## src/rtl/rf_pkg.sv

```systemverilog
// rf_pkg: default parameters and stack-operation encoding shared by the register/stack file.
package rf_pkg;
    localparam int DEF_DATA_W      = 32;
    localparam int DEF_NREGS       = 8;
    localparam int DEF_STACK_DEPTH = 8;
    localparam int DEF_PC_W        = 8;
    localparam int DEF_ZERO_REG    = 1;

    typedef enum logic [1:0] {
        OP_NONE = 2'b00,
        OP_PUSH = 2'b01,
        OP_POP  = 2'b10,
        OP_SWAP = 2'b11
    } stack_op_e;

    function automatic stack_op_e decode_op(input logic push, input logic pop);
        return stack_op_e'({pop, push});
    endfunction
endpackage

```

## src/rtl/lifo_stack.sv

```systemverilog
// lifo_stack: return-address LIFO with one-cycle registered pop, push/pop swap and sticky error.
module lifo_stack
    import rf_pkg::*;
#(
    parameter int DEPTH = DEF_STACK_DEPTH,
    parameter int PC_W  = DEF_PC_W,
    parameter int SW    = $clog2(DEPTH + 1)
) (
    input  logic            clk,
    input  logic            reset,
    input  logic            push,
    input  logic [PC_W-1:0] push_pc,
    input  logic            pop,
    input  logic            err_clr,
    output logic            pop_valid,
    output logic [PC_W-1:0] pop_pc,
    output logic            full,
    output logic            empty,
    output logic [SW-1:0]   count,
    output logic            err
);
    localparam int IW = DEPTH > 1 ? $clog2(DEPTH) : 1;

    logic [PC_W-1:0] mem_q [DEPTH];
    logic [PC_W-1:0] mem_d [DEPTH];
    logic [SW-1:0]   count_q, count_d;
    logic [PC_W-1:0] pop_pc_q, pop_pc_d;
    logic            pop_valid_q, pop_valid_d;
    logic            err_q, err_d;
    logic [IW-1:0]   wr_idx, top_idx;

    assign wr_idx    = IW'(count_q);
    assign top_idx   = IW'(count_q - 1'b1);
    assign full      = count_q == SW'(DEPTH);
    assign empty     = count_q == '0;
    assign count     = count_q;
    assign pop_pc    = pop_pc_q;
    assign pop_valid = pop_valid_q;
    assign err       = err_q;

    // Clear is applied first so a same-cycle error overrides it.
    always_comb begin
        mem_d       = mem_q;
        count_d     = count_q;
        pop_pc_d    = pop_pc_q;
        pop_valid_d = 1'b0;
        err_d       = err_q & ~err_clr;
        case (decode_op(push, pop))
            OP_PUSH: begin
                if (full) err_d = 1'b1;
                else begin
                    mem_d[wr_idx] = push_pc;
                    count_d       = count_q + 1'b1;
                end
            end
            OP_POP: begin
                if (empty) err_d = 1'b1;
                else begin
                    pop_pc_d    = mem_q[top_idx];
                    pop_valid_d = 1'b1;
                    count_d     = count_q - 1'b1;
                end
            end
            OP_SWAP: begin
                pop_valid_d = 1'b1;
                pop_pc_d    = empty ? push_pc : mem_q[top_idx];
                if (!empty) mem_d[top_idx] = push_pc;
            end
            default: ;
        endcase
    end

    always_ff @(posedge clk or negedge reset) begin
        if (!reset) begin
            for (int k = 0; k < DEPTH; k++) mem_q[k] <= '0;
            count_q     <= '0;
            pop_pc_q    <= '0;
            pop_valid_q <= 1'b0;
            err_q       <= 1'b0;
        end else begin
            mem_q       <= mem_d;
            count_q     <= count_d;
            pop_pc_q    <= pop_pc_d;
            pop_valid_q <= pop_valid_d;
            err_q       <= err_d;
        end
    end
endmodule

```

## src/rtl/reg_stack_file.sv

```systemverilog
// reg_stack_file: 2R1W register file with write bypass and optional hardwired zero register,
// alongside an independent return-address stack.
module reg_stack_file
    import rf_pkg::*;
#(
    parameter int DATA_W      = DEF_DATA_W,
    parameter int NREGS       = DEF_NREGS,
    parameter int STACK_DEPTH = DEF_STACK_DEPTH,
    parameter int PC_W        = DEF_PC_W,
    parameter int ZERO_REG    = DEF_ZERO_REG,
    localparam int AW         = NREGS > 1 ? $clog2(NREGS) : 1,
    localparam int SW         = $clog2(STACK_DEPTH + 1)
) (
    input  logic              clk,
    input  logic              reset,
    input  logic              wr_en,
    input  logic [AW-1:0]     ws,
    input  logic [DATA_W-1:0] wd,
    input  logic [AW-1:0]     rs1,
    input  logic [AW-1:0]     rs2,
    output logic [DATA_W-1:0] rd1,
    output logic [DATA_W-1:0] rd2,
    input  logic              push,
    input  logic [PC_W-1:0]   push_pc,
    input  logic              pop,
    output logic              pop_valid,
    output logic [PC_W-1:0]   pop_pc,
    output logic              stack_full,
    output logic              stack_empty,
    output logic [SW-1:0]     stack_count,
    output logic              stack_err,
    input  logic              err_clr
);
    logic [DATA_W-1:0] regs_q [NREGS];
    logic              wr_ok;

    function automatic logic in_range(input logic [AW-1:0] a);
        return {1'b0, a} < (AW + 1)'(NREGS);
    endfunction

    function automatic logic is_zero(input logic [AW-1:0] a);
        return ZERO_REG != 0 && a == '0;
    endfunction

    function automatic logic [DATA_W-1:0] rd_port(input logic [AW-1:0] rs);
        if (is_zero(rs) || !in_range(rs)) return '0;
        return (wr_en && ws == rs) ? wd : regs_q[rs];
    endfunction

    assign wr_ok = wr_en && in_range(ws) && !is_zero(ws);

    always_comb begin
        rd1 = rd_port(rs1);
        rd2 = rd_port(rs2);
    end

    always_ff @(posedge clk or negedge reset) begin
        if (!reset) begin
            for (int k = 0; k < NREGS; k++) regs_q[k] <= '0;
        end else if (wr_ok) begin
            regs_q[ws] <= wd;
        end
    end

    lifo_stack #(
        .DEPTH(STACK_DEPTH),
        .PC_W (PC_W),
        .SW   (SW)
    ) u_stack (
        .clk      (clk),
        .reset    (reset),
        .push     (push),
        .push_pc  (push_pc),
        .pop      (pop),
        .err_clr  (err_clr),
        .pop_valid(pop_valid),
        .pop_pc   (pop_pc),
        .full     (stack_full),
        .empty    (stack_empty),
        .count    (stack_count),
        .err      (stack_err)
    );
endmodule

```

## config.mk

```make
export PLATFORM = asap7
export DESIGN_NAME = reg_stack_file
export DESIGN_NICKNAME = d
export VERILOG_FILES = /design/src/rtl/rf_pkg.sv /design/src/rtl/lifo_stack.sv /design/src/rtl/reg_stack_file.sv
export SDC_FILE = /design/constraint.sdc
export NUM_CORES = 1
export LEC_CHECK = 0
export BUFFER_PORTS_ARGS = -buffer_cell BUFx3_ASAP7_75t_R
export CORE_MARGIN = 1
export CORE_UTILIZATION = 25
export CORNER = BC
export CTS_CLUSTER_DIAMETER = 30
export DETAILED_ROUTE_END_ITERATION = 7
export HOLD_SLACK_MARGIN = 3.0
export SYNTH_ARGS = -nofsm -noshare
export SYNTH_HDL_FRONTEND = slang
export SYNTH_HIERARCHICAL = 1
export SYNTH_MINIMUM_KEEP_SIZE = 0
export SYNTH_SLANG_ARGS = --single-unit
export TNS_END_PERCENT = 50
```

## constraint.sdc

```tcl
# times in ps, capacitances in fF
create_clock -name clk -period 280 [get_ports clk]
set_clock_uncertainty 20 [all_clocks]
set_input_delay 14 -clock clk [delete_from_list [all_inputs] [get_ports clk]]
set_output_delay 14 -clock clk [all_outputs]
set_load 1 [all_outputs]
```

==> impl_metrics.env, run 1 <==
export IMPL_status="finished, final reports clean"
export IMPL_area_growth_pct=18.9
export IMPL_slew_viol_final=0
export IMPL_cts_hold_buf=320
export IMPL_finalSetupViolations=0
export IMPL_yosysWarnings=33
export IMPL_diodes=0
export IMPL_syn_avg_cell_area_um2=0.139
export IMPL_m3_usage=0.159
export IMPL_drtPass1Iterations=5
export IMPL_use_m4=0.0183
export IMPL_num_vias=21758
export IMPL_synth_distinct_cells=37
export IMPL_min_path_type="primary input to flop"
export IMPL_r2r_start="u_stack/count[0]$_DFFE_PN0P_"
export IMPL_die_h_um=35.5
export IMPL_ys_ff_latch=302
export IMPL_routed_wl_mm=8.04
export IMPL_path_max_fanout=16
export IMPL_cp_arrival_ps=286
export IMPL_required_ps=316
export IMPL_cts_max_path_buffers=3
export IMPL_min_delay_path_depth=7
export IMPL_rsz0062_at_grt="no"
export IMPL_cts_root_buf="BUFx8"
export IMPL_avgViaCountPerCell=7.34
export IMPL_grt_pass1_vias=19257
export IMPL_hold_end="regs_q[193]$_DFFE_PN0P_"
export IMPL_initial_core_util=0.253
export IMPL_rrSetupSlack_ps=30
export IMPL_hold_start="wd[1]"
export IMPL_crit_start="u_stack/count[0]$_DFFE_PN0P_"
export IMPL_wirelength_m2_mm=3.10
export IMPL_synth_area_leaders="DFFASRHQNx1, AO21x1, NOR2x1, AO31x2, AND2x2"
export IMPL_cp_start_kind="flop"
export IMPL_max_freq_mhz=3990
export IMPL_die_area_um2=1260
export IMPL_hpwl_mm=4.79
export IMPL_vdd_drop_max_v=0.00756
export IMPL_rr_endpoint="u_stack/mem_q[16]$_DFFE_PN0P_"
export IMPL_synth_main_ff_cell="DFFASRHQNx1"
export IMPL_netlist_area_um2=281
export IMPL_worstMarginPinSlew_ps=160
export IMPL_clk_pin_slew_ps=17
export IMPL_synth_top_area_frac=0.407
export IMPL_route_m4_wl_um=769
export IMPL_drive_above_1_share=0.331
export IMPL_wl_m3_mm=4.06
export IMPL_min_period_ps=250
export IMPL_track_usage=0.0745
export IMPL_core_um2=1110
export IMPL_period_share=0.894
export IMPL_drc=0
export IMPL_synth_largest_area_cell="DFFASRHQNx1"
export IMPL_power_density_nw_per_um2=19300
export IMPL_insertion_delay_ps=72
export IMPL_syn_inst=2023
export IMPL_power_mw=6.46
export IMPL_grt_max_degree=72
export IMPL_clock_sinks=302
export IMPL_htreeDepth=1
export IMPL_drtAntennaViolNets=0
export IMPL_nets=2699
export IMPL_reg2reg_depth=5
export IMPL_ys_seq_area_frac=0.407
export IMPL_maxSlewHeadroom=0.501
export IMPL_portBuffers=134
export IMPL_drv_cap=0
export IMPL_cts_setup_buffers=0
export IMPL_rows=123
export IMPL_pin_count=135
export IMPL_cts_tree="done"
export IMPL_routedWlPerCell_um=2.71
export IMPL_finalWeightedCongestion=0.546
export IMPL_grt_use_m2=0.175
export IMPL_hold_violations=0
export IMPL_ctsResizeCount=0
export IMPL_end_kind="flop"
export IMPL_grt_busiest_layer="M2"
export IMPL_grt_pass1_wl_mm=11.8
export IMPL_setup_tns_final_ps=0
export IMPL_grt_overflow=0
export IMPL_crit_type="flop to flop"
export IMPL_numCtsBuffers=19
export IMPL_synth_async_reset_ratio=1.00
export IMPL_die_w_um=35.5
export IMPL_drt_iter0_markers=511
export IMPL_p_leak_nw=164
cell usage after synthesis, drive strengths merged (11+ instances only):
| cell type | n |
|---|---|
| AND2 | 167 |
| AND3 | 82 |
| AND4 | 12 |
| AO21 | 447 |
| AO221 | 72 |
| AO31 | 64 |
| AO32 | 11 |
| AOI22 | 58 |
| BUF | 217 |
| DFFASRHQN | 302 |
| INV | 98 |
| NAND2 | 67 |
| NOR2 | 309 |
| OA21 | 48 |
| OA211 | 13 |
layout by cell type, fill, tap and decap left out, drive strengths merged, types with 58 or more instances in the layout:
master,synthesis,final
BUF,217,541
AO21,447,447
TIEHI,2,302
INV,98,106
AOI22,58,58
AND2,167,167
AO221,72,72
NOR2,309,309
AND3,82,82
DFFASRHQN,302,302
NAND2,67,67
AO31,64,64
per-layer routing:
layer	up-vias	part of all wire
M1	7868	-
M7	-	0
M4	101	0.096
M2	12463	0.39
M3	1322	0.50
M6	0	0
M5	4	0.014
worst max-delay path: stages, from the launching register on:
cell and delay (ps):
DFFASRHQNx1 63, INVx2 24, OR3x1 28, AO21x1 52, NAND2x1 20, OA21x2 18
cells by family (layout without fill, tap and decap cells):
group                     Yosys count  count (layout)  share of synthesized area
AOI/OAI and AO/OA                 736             736                      0.299
xor gates and xnor gates            9               9                    0.00534
buffers and inverters             315             648                     0.0805
DFF                               302             302                      0.407
other                               2             302                   0.000311
and+or+nand+nor                   659             659                      0.208
flip-flops by register name, summed over array words and instances (netlist names):
register / flops
u_stack/mem_q: 64
regs_q: 224
u_stack/pop_valid: 1
u_stack/count: 4
u_stack/err: 1
u_stack/pop_pc: 8
worst max path at each step:
stage                                    endpoint  depth (start not counted)
floorplan            u_stack/mem_q[5]$_DFFE_PN0P_                          7
global placement                          rd1[29]                          6
detailed placement                        rd1[29]                          6
CTS                                        rd2[7]                          5
global route                       stack_count[1]                          3
finish              u_stack/mem_q[16]$_DFFE_PN0P_                          5
cell type report:
type	count	area, um^2
Fill cell	4995	778
Multi-Input combinational cell	1404	144
Sequential cell	302	114
Timing Repair Buffer	517	41.8
Tie cell	302	13.2
Tap cell	308	8.98
Clock buffer	24	6.33
Inverter	98	4.36
Clock inverter	9	1.08
stage by stage:
| stage | setup WS [ps] | util | instance area (um^2) | cells | hold slack, ps |
|---|---|---|---|---|---|
| floorplan | 67.2 | - | 294 | 2323 | -22.9 |
| global placement | 38.6 | 0.273 | 303 | 2611 | -3.13 |
| detailed placement | 40.0 | 0.273 | 303 | 2611 | -3.66 |
| CTS | 28.0 | 0.301 | 334 | 2964 | 3.02 |
| global route | 20.6 | 0.301 | 334 | 2964 | 3.97 |
| finish | 29.6 | 0.301 | 334 | 2964 | 8.20 |
power breakdown:
part | total (mW) | internal [mW] | switching, mW
registers | 2.52 | 2.10 | 0.422
logic | 2.64 | 1.47 | 1.17
clock network | 1.30 | 0.654 | 0.648
total | 6.46 | 4.22 | 2.24
No activity file was read; power rests on OpenSTA's default activity.
==> inputs of run 2 (changes only) <==
--- a/config.mk
+++ b/config.mk
@@ -6,12 +6,16 @@
 export NUM_CORES = 1
 export LEC_CHECK = 0
 export BUFFER_PORTS_ARGS = -buffer_cell BUFx3_ASAP7_75t_R
+export CELL_PAD_IN_SITES_DETAIL_PLACEMENT = 1
+export CELL_PAD_IN_SITES_GLOBAL_PLACEMENT = 1
 export CORE_MARGIN = 1
 export CORE_UTILIZATION = 25
 export CORNER = BC
 export CTS_CLUSTER_DIAMETER = 30
 export DETAILED_ROUTE_END_ITERATION = 7
 export HOLD_SLACK_MARGIN = 3.0
+export PLACE_DENSITY_LB_ADDON = 0.1
+export SKIP_CTS_REPAIR_TIMING = 1
 export SYNTH_ARGS = -nofsm -noshare
 export SYNTH_HDL_FRONTEND = slang
 export SYNTH_HIERARCHICAL = 1
==> run 2 against run 1 <==
Non-clock buffer count shrank 15. Sequential share of layout area is essentially flat. Combinational power is essentially flat. Largest cell class unchanged.
==> impl_metrics.env, run 2 (synthesized netlist as in run 1, its figures left out) <==
export IMPL_p_leak_nw=164
export IMPL_grt_overflow=0
export IMPL_drive_above_1_share=0.328
export IMPL_max_freq_mhz=3820
export IMPL_cts_max_path_buffers=3
export IMPL_drtPass1Iterations=4
export IMPL_maxSlewHeadroom=0.515
export IMPL_final_area_um2=334
export IMPL_avgViaCountPerCell=7.48
export IMPL_routed_wl_mm=9.57
export IMPL_rsz0062_at_grt="no"
export IMPL_mostFrequentLayoutCells="AO21x1, NOR2x1, DFFASRHQNx1, TIEHIx1, BUFx2"
export IMPL_insertion_delay_ps=74
export IMPL_postPlaceCellArea_um2=305
export IMPL_hold_violations=0
export IMPL_largest_register_ffs=224
export IMPL_die_area_um2=1260
export IMPL_required_ps=317
export IMPL_num_vias=22056
export IMPL_min_path_type="primary input to flop"
export IMPL_path_max_fanout=16
export IMPL_rows=123
export IMPL_initial_core_util=0.253
export IMPL_cp_start_kind="flop"
export IMPL_track_usage=0.0837
export IMPL_grt_pass1_wl_mm=12.8
export IMPL_clock_sinks=302
export IMPL_power_density_nw_per_um2=19700
export IMPL_nets=2685
export IMPL_cts_tree="done"
export IMPL_final_common_cell="AO21x1"
export IMPL_grt_max_degree=69
export IMPL_final_util=0.300
export IMPL_finalWeightedCongestion=0.540
export IMPL_die_h_um=35.5
export IMPL_period_share=0.935
export IMPL_numCtsBuffers=20
export IMPL_die_w_um=35.5
export IMPL_worstMarginPinSlew_ps=155
export IMPL_area_growth_pct=18.9
export IMPL_drtAntennaViolNets=0
export IMPL_cp_arrival_ps=299
export IMPL_status="finished, final reports clean"
export IMPL_clk_pin_slew_ps=20
export IMPL_vdd_drop_max_v=0.00683
export IMPL_drt_iter0_markers=547
export IMPL_drc=0
export IMPL_min_period_ps=262
export IMPL_post_place_ws_ps=33.4
export IMPL_crit_type="flop to flop"
export IMPL_slew_viol_final=0
export IMPL_pin_count=135
export IMPL_portBuffers=134
export IMPL_diodes=0
export IMPL_grt_pass1_vias=18874
export IMPL_largest_register="regs_q"
export IMPL_setup_tns_final_ps=0
export IMPL_htreeDepth=1
export IMPL_finalWorstSetupSlack_ps=18.2
export IMPL_end_kind="flop"
export IMPL_cts_root_buf="BUFx8"
export IMPL_routedWlPerCell_um=3.24
export IMPL_hpwl_mm=5.87
export IMPL_drv_cap=0
export IMPL_core_um2=1110
export IMPL_finalSetupViolations=0
## run 2: cell types whose count changed in the layout (fill, tap and decap cells not counted), sizes merged
cell and change:
INV -6, CKINVDC -1, BUF -8
## run 2: through the flow
stage,hold slack (ps),total power [mW],std cells
2_1_floorplan,-22.9,4.59,2323
3_3_place_gp,-5.93,5.03,2623
3_5_place_dp,-5.45,5.04,2623
4_1_cts,-87.7,6.47,2656
5_1_grt,3.35,6.82,2949
6_report,2.36,6.57,2949
## run 2: worst max-delay path: stages, from the launching register on
cell and delay [ps]:
DFFASRHQNx1 54, INVx1 28, OR3x1 29, AO21x1 52, NAND2x1 20, OA21x2 18
BUFx2 13
## run 2: final timing paths
check / startpoint / to / slack [ps] / cells past startpoint
setup / recovery: u_stack/count[1]$_DFFE_PN0P_ / u_stack/mem_q[17]$_DFFE_PN0P_ / 18 / 6
hold / removal: wd[24] / regs_q[24]$_DFFE_PN0P_ / 2 / 7
setup reg to reg: u_stack/count[1]$_DFFE_PN0P_ / u_stack/mem_q[17]$_DFFE_PN0P_ / 18 / 6
hold reg to reg: u_stack/mem_q[0]$_DFFE_PN0P_ / u_stack/mem_q[0]$_DFFE_PN0P_ / 28 / 2
max in group asynchronous: reset / regs_q[184]$_DFFE_PN0P_ / 163 / 7
min in group asynchronous: reset / regs_q[77]$_DFFE_PN0P_ / 14 / 7
## run 2: cell type report
type | instances | area, um^2
clock buffer | 31 | 7.77
fill | 6042 | 778
clock inverter | 2 | 0.175
tap | 308 | 8.98
multi-input combinational | 1404 | 144
tie | 302 | 13.2
sequential | 302 | 114
timing repair buffer | 502 | 41.2
inverter | 98 | 4.37
## run 2: power breakdown
part | internal [mW] | switching [mW] | total, mW | leakage [nW]
sequential | 2.10 | 0.407 | 2.50 | 35.5
combinational | 1.46 | 1.19 | 2.66 | 121
clock | 0.775 | 0.638 | 1.41 | 7.74
## run 2: per-layer routing
metal,global-route usage,vias to the layer above,wire length [um]
M7,0,-,0
M6,0,0,0
M5,0.0138,0,195
M4,0.0154,141,458
M3,0.176,883,4780
M2,0.201,13193,4130
M1,-,7839,-
==> inputs of run 3 (changes only) <==
==> constraint.sdc (replaced) <==
# times in ps, capacitances in fF
create_clock -name clk -period 280 [get_ports clk]
set_clock_uncertainty 20 [all_clocks]
set_input_delay 28 -clock clk [delete_from_list [all_inputs] [get_ports clk]]
set_output_delay 28 -clock clk [all_outputs]
set_load 1 [all_outputs]
==> run 3 against run 2 <==
Clock power increased by 4%. Die area unchanged. Power increased by 0.68%. Sequential cell count unchanged. Cell area decreased by 0.11%. Wire length decreased by 4.4%. Non-clock buffer count decreased by 24. First-iteration DRC count decreased by 12%. Sequential share of layout area about the same. Setup slack got worse by 11 ps. Worst hold slack improved by 0.90 ps. Combinational power about the same.
==> impl_metrics.env, run 3 (synthesized netlist as in run 1, its figures left out) <==
export IMPL_min_period_ps=273
export IMPL_wl_m3_mm=4.60
export IMPL_wirelength_m2_mm=3.93
export IMPL_cpLargestDelayFamily="compound AO/OA/AOI/OAI gates"
export IMPL_routedWlPerCell_um=3.12
export IMPL_setup_tns_final_ps=0
export IMPL_largest_register_ffs=224
export IMPL_postPlaceCellArea_um2=306
export IMPL_core_um2=1110
export IMPL_critPathSlowestCell="OA211x2"
export IMPL_hold_violations=0
export IMPL_hpwl_mm=5.85
export IMPL_drtAntennaViolNets=0
export IMPL_cp_start_kind="primary input"
export IMPL_routed_wl_mm=9.15
export IMPL_area_growth_pct=18.8
export IMPL_die_area_um2=1260
export IMPL_diodes=0
export IMPL_insertion_delay_ps=73
export IMPL_finalSetupViolations=0
export IMPL_fill_cells=6033
export IMPL_cts_tree="done"
export IMPL_mostFrequentLayoutCells="AO21x1, NOR2x1, DFFASRHQNx1, TIEHIx1, BUFx2"
export IMPL_p_leak_nw=165
export IMPL_slew_viol_final=0
export IMPL_route_m4_wl_um=442
export IMPL_rows=123
export IMPL_cts_root_buf="BUFx8"
export IMPL_vdd_drop_max_v=0.00653
export IMPL_path_buf_inv=3
export IMPL_largest_register="regs_q"
export IMPL_final_area_um2=334
export IMPL_portBuffers=134
export IMPL_num_vias=21611
export IMPL_path_cells="BUFx3 > BUFx6f > OA211x2 > OR3x1 > AO31x2 > BUFx3"
export IMPL_track_usage=0.0815
export IMPL_maxSlewHeadroom=0.579
export IMPL_finalWeightedCongestion=0.544
export IMPL_end_kind="output port"
export IMPL_period_share=0.975
export IMPL_crit_path_frequent_cell="BUFx3"
export IMPL_die_w_um=35.5
export IMPL_nets=2662
export IMPL_path_max_fanout=47
export IMPL_cp_slowest_stage_delay_ps=60
export IMPL_finalWorstSetupSlack_ps=6.99
export IMPL_clock_sinks=302
export IMPL_worstMarginPinSlew_ps=135
export IMPL_final_common_cell="AO21x1"
export IMPL_post_place_ws_ps=32.8
export IMPL_drt_iter0_markers=481
export IMPL_drv_cap=0
export IMPL_drtPass1Iterations=4
export IMPL_die_h_um=35.5
export IMPL_max_freq_mhz=3660
export IMPL_grt_overflow=0
export IMPL_clk_pin_slew_ps=13
export IMPL_drc=0
export IMPL_rsz0062_at_grt="no"
export IMPL_hold_slack_ps=3.27
export IMPL_initial_core_util=0.253
export IMPL_crit_type="primary input to output port"
export IMPL_cp_arrival_ps=225
export IMPL_pin_count=135
export IMPL_drive_above_1_share=0.322
export IMPL_required_ps=232
export IMPL_avgViaCountPerCell=7.38
export IMPL_power_density_nw_per_um2=19800
export IMPL_status="finished, final reports clean"
export IMPL_min_path_type="primary input to asynchronous set/reset pin"
export IMPL_grt_pass1_vias=18672
export IMPL_htreeDepth=1
export IMPL_grt_pass1_wl_mm=12.5
export IMPL_cts_max_path_buffers=3
export IMPL_grt_max_degree=63
export IMPL_power_mw=6.62
export IMPL_numCtsBuffers=21
## run 3: cell count changes in the layout (fill, tap and decap cells not counted)
| cell | change |
|---|---|
| BUFx12 | +1 |
| INVx4 | +2 |
| BUFx6f | +6 |
| BUFx3 | +8 |
| CKINVDCx5p33 | +1 |
| BUFx2 | -41 |
| CKINVDCx8 | +1 |
## run 3: worst paths after layout
| check | from | end | slack [ps] | depth (start not counted) |
|---|---|---|---|---|
| hold reg to reg | u_stack/mem_q[6]$_DFFE_PN0P_ | u_stack/mem_q[6]$_DFFE_PN0P_ | 28 | 2 |
| setup reg to reg | u_stack/count[0]$_DFFE_PN0P_ | u_stack/mem_q[2]$_DFFE_PN0P_ | 30 | 7 |
| hold / removal | reset | u_stack/mem_q[34]$_DFFE_PN0P_ | 3 | 5 |
| max in group asynchronous | reset | regs_q[216]$_DFFE_PN0P_ | 132 | 7 |
| min in group clk | wd[23] | regs_q[151]$_DFFE_PN0P_ | 7 | 6 |
| setup / recovery | rs2[0] | rd2[26] | 7 | 6 |
## run 3: cell type report
type | count | area, um^2 | area share
well taps | 308 | 8.98 | 0.0269
clock buffers | 29 | 7.79 | 0.0233
inverters | 98 | 4.37 | 0.0131
flip-flops and latches | 302 | 114 | 0.343
repair buffers | 478 | 40.0 | 0.120
tie cells | 302 | 13.2 | 0.0396
multi-input cells | 1404 | 144 | 0.431
clock inverters | 6 | 0.991 | 0.00297
## run 3: power breakdown
part | internal (mW) | switching [mW] | total (mW)
registers | 2.10 | 0.402 | 2.50
clock network | 0.797 | 0.667 | 1.46
logic | 1.47 | 1.19 | 2.65
total | 4.36 | 2.25 | 6.62
## run 3: worst min-delay path: stages
cell    delay, ps
BUFx2          10
BUFx2          11
BUFx2          12
BUFx6f         12
BUFx3          45
## run 3: metal layers
| metal | vias up | share of wire | track usage |
|---|---|---|---|
| M3 | 832 | 0.50 | 0.172 |
| M5 | 0 | 0.018 | 0.0108 |
| M2 | 12858 | 0.43 | 0.198 |
| M1 | 7796 | - | - |
| M6 | 0 | 0 | 0 |
| M7 | - | 0 | 0 |
| M4 | 125 | 0.048 | 0.0139 |
## run 3: per-stage QoR
stage               std cells  utilization
floorplan                2323            -
global placement         2637        0.276
detailed placement       2637        0.276
CTS                      2672        0.283
global route             2927        0.300
finish                   2927        0.300
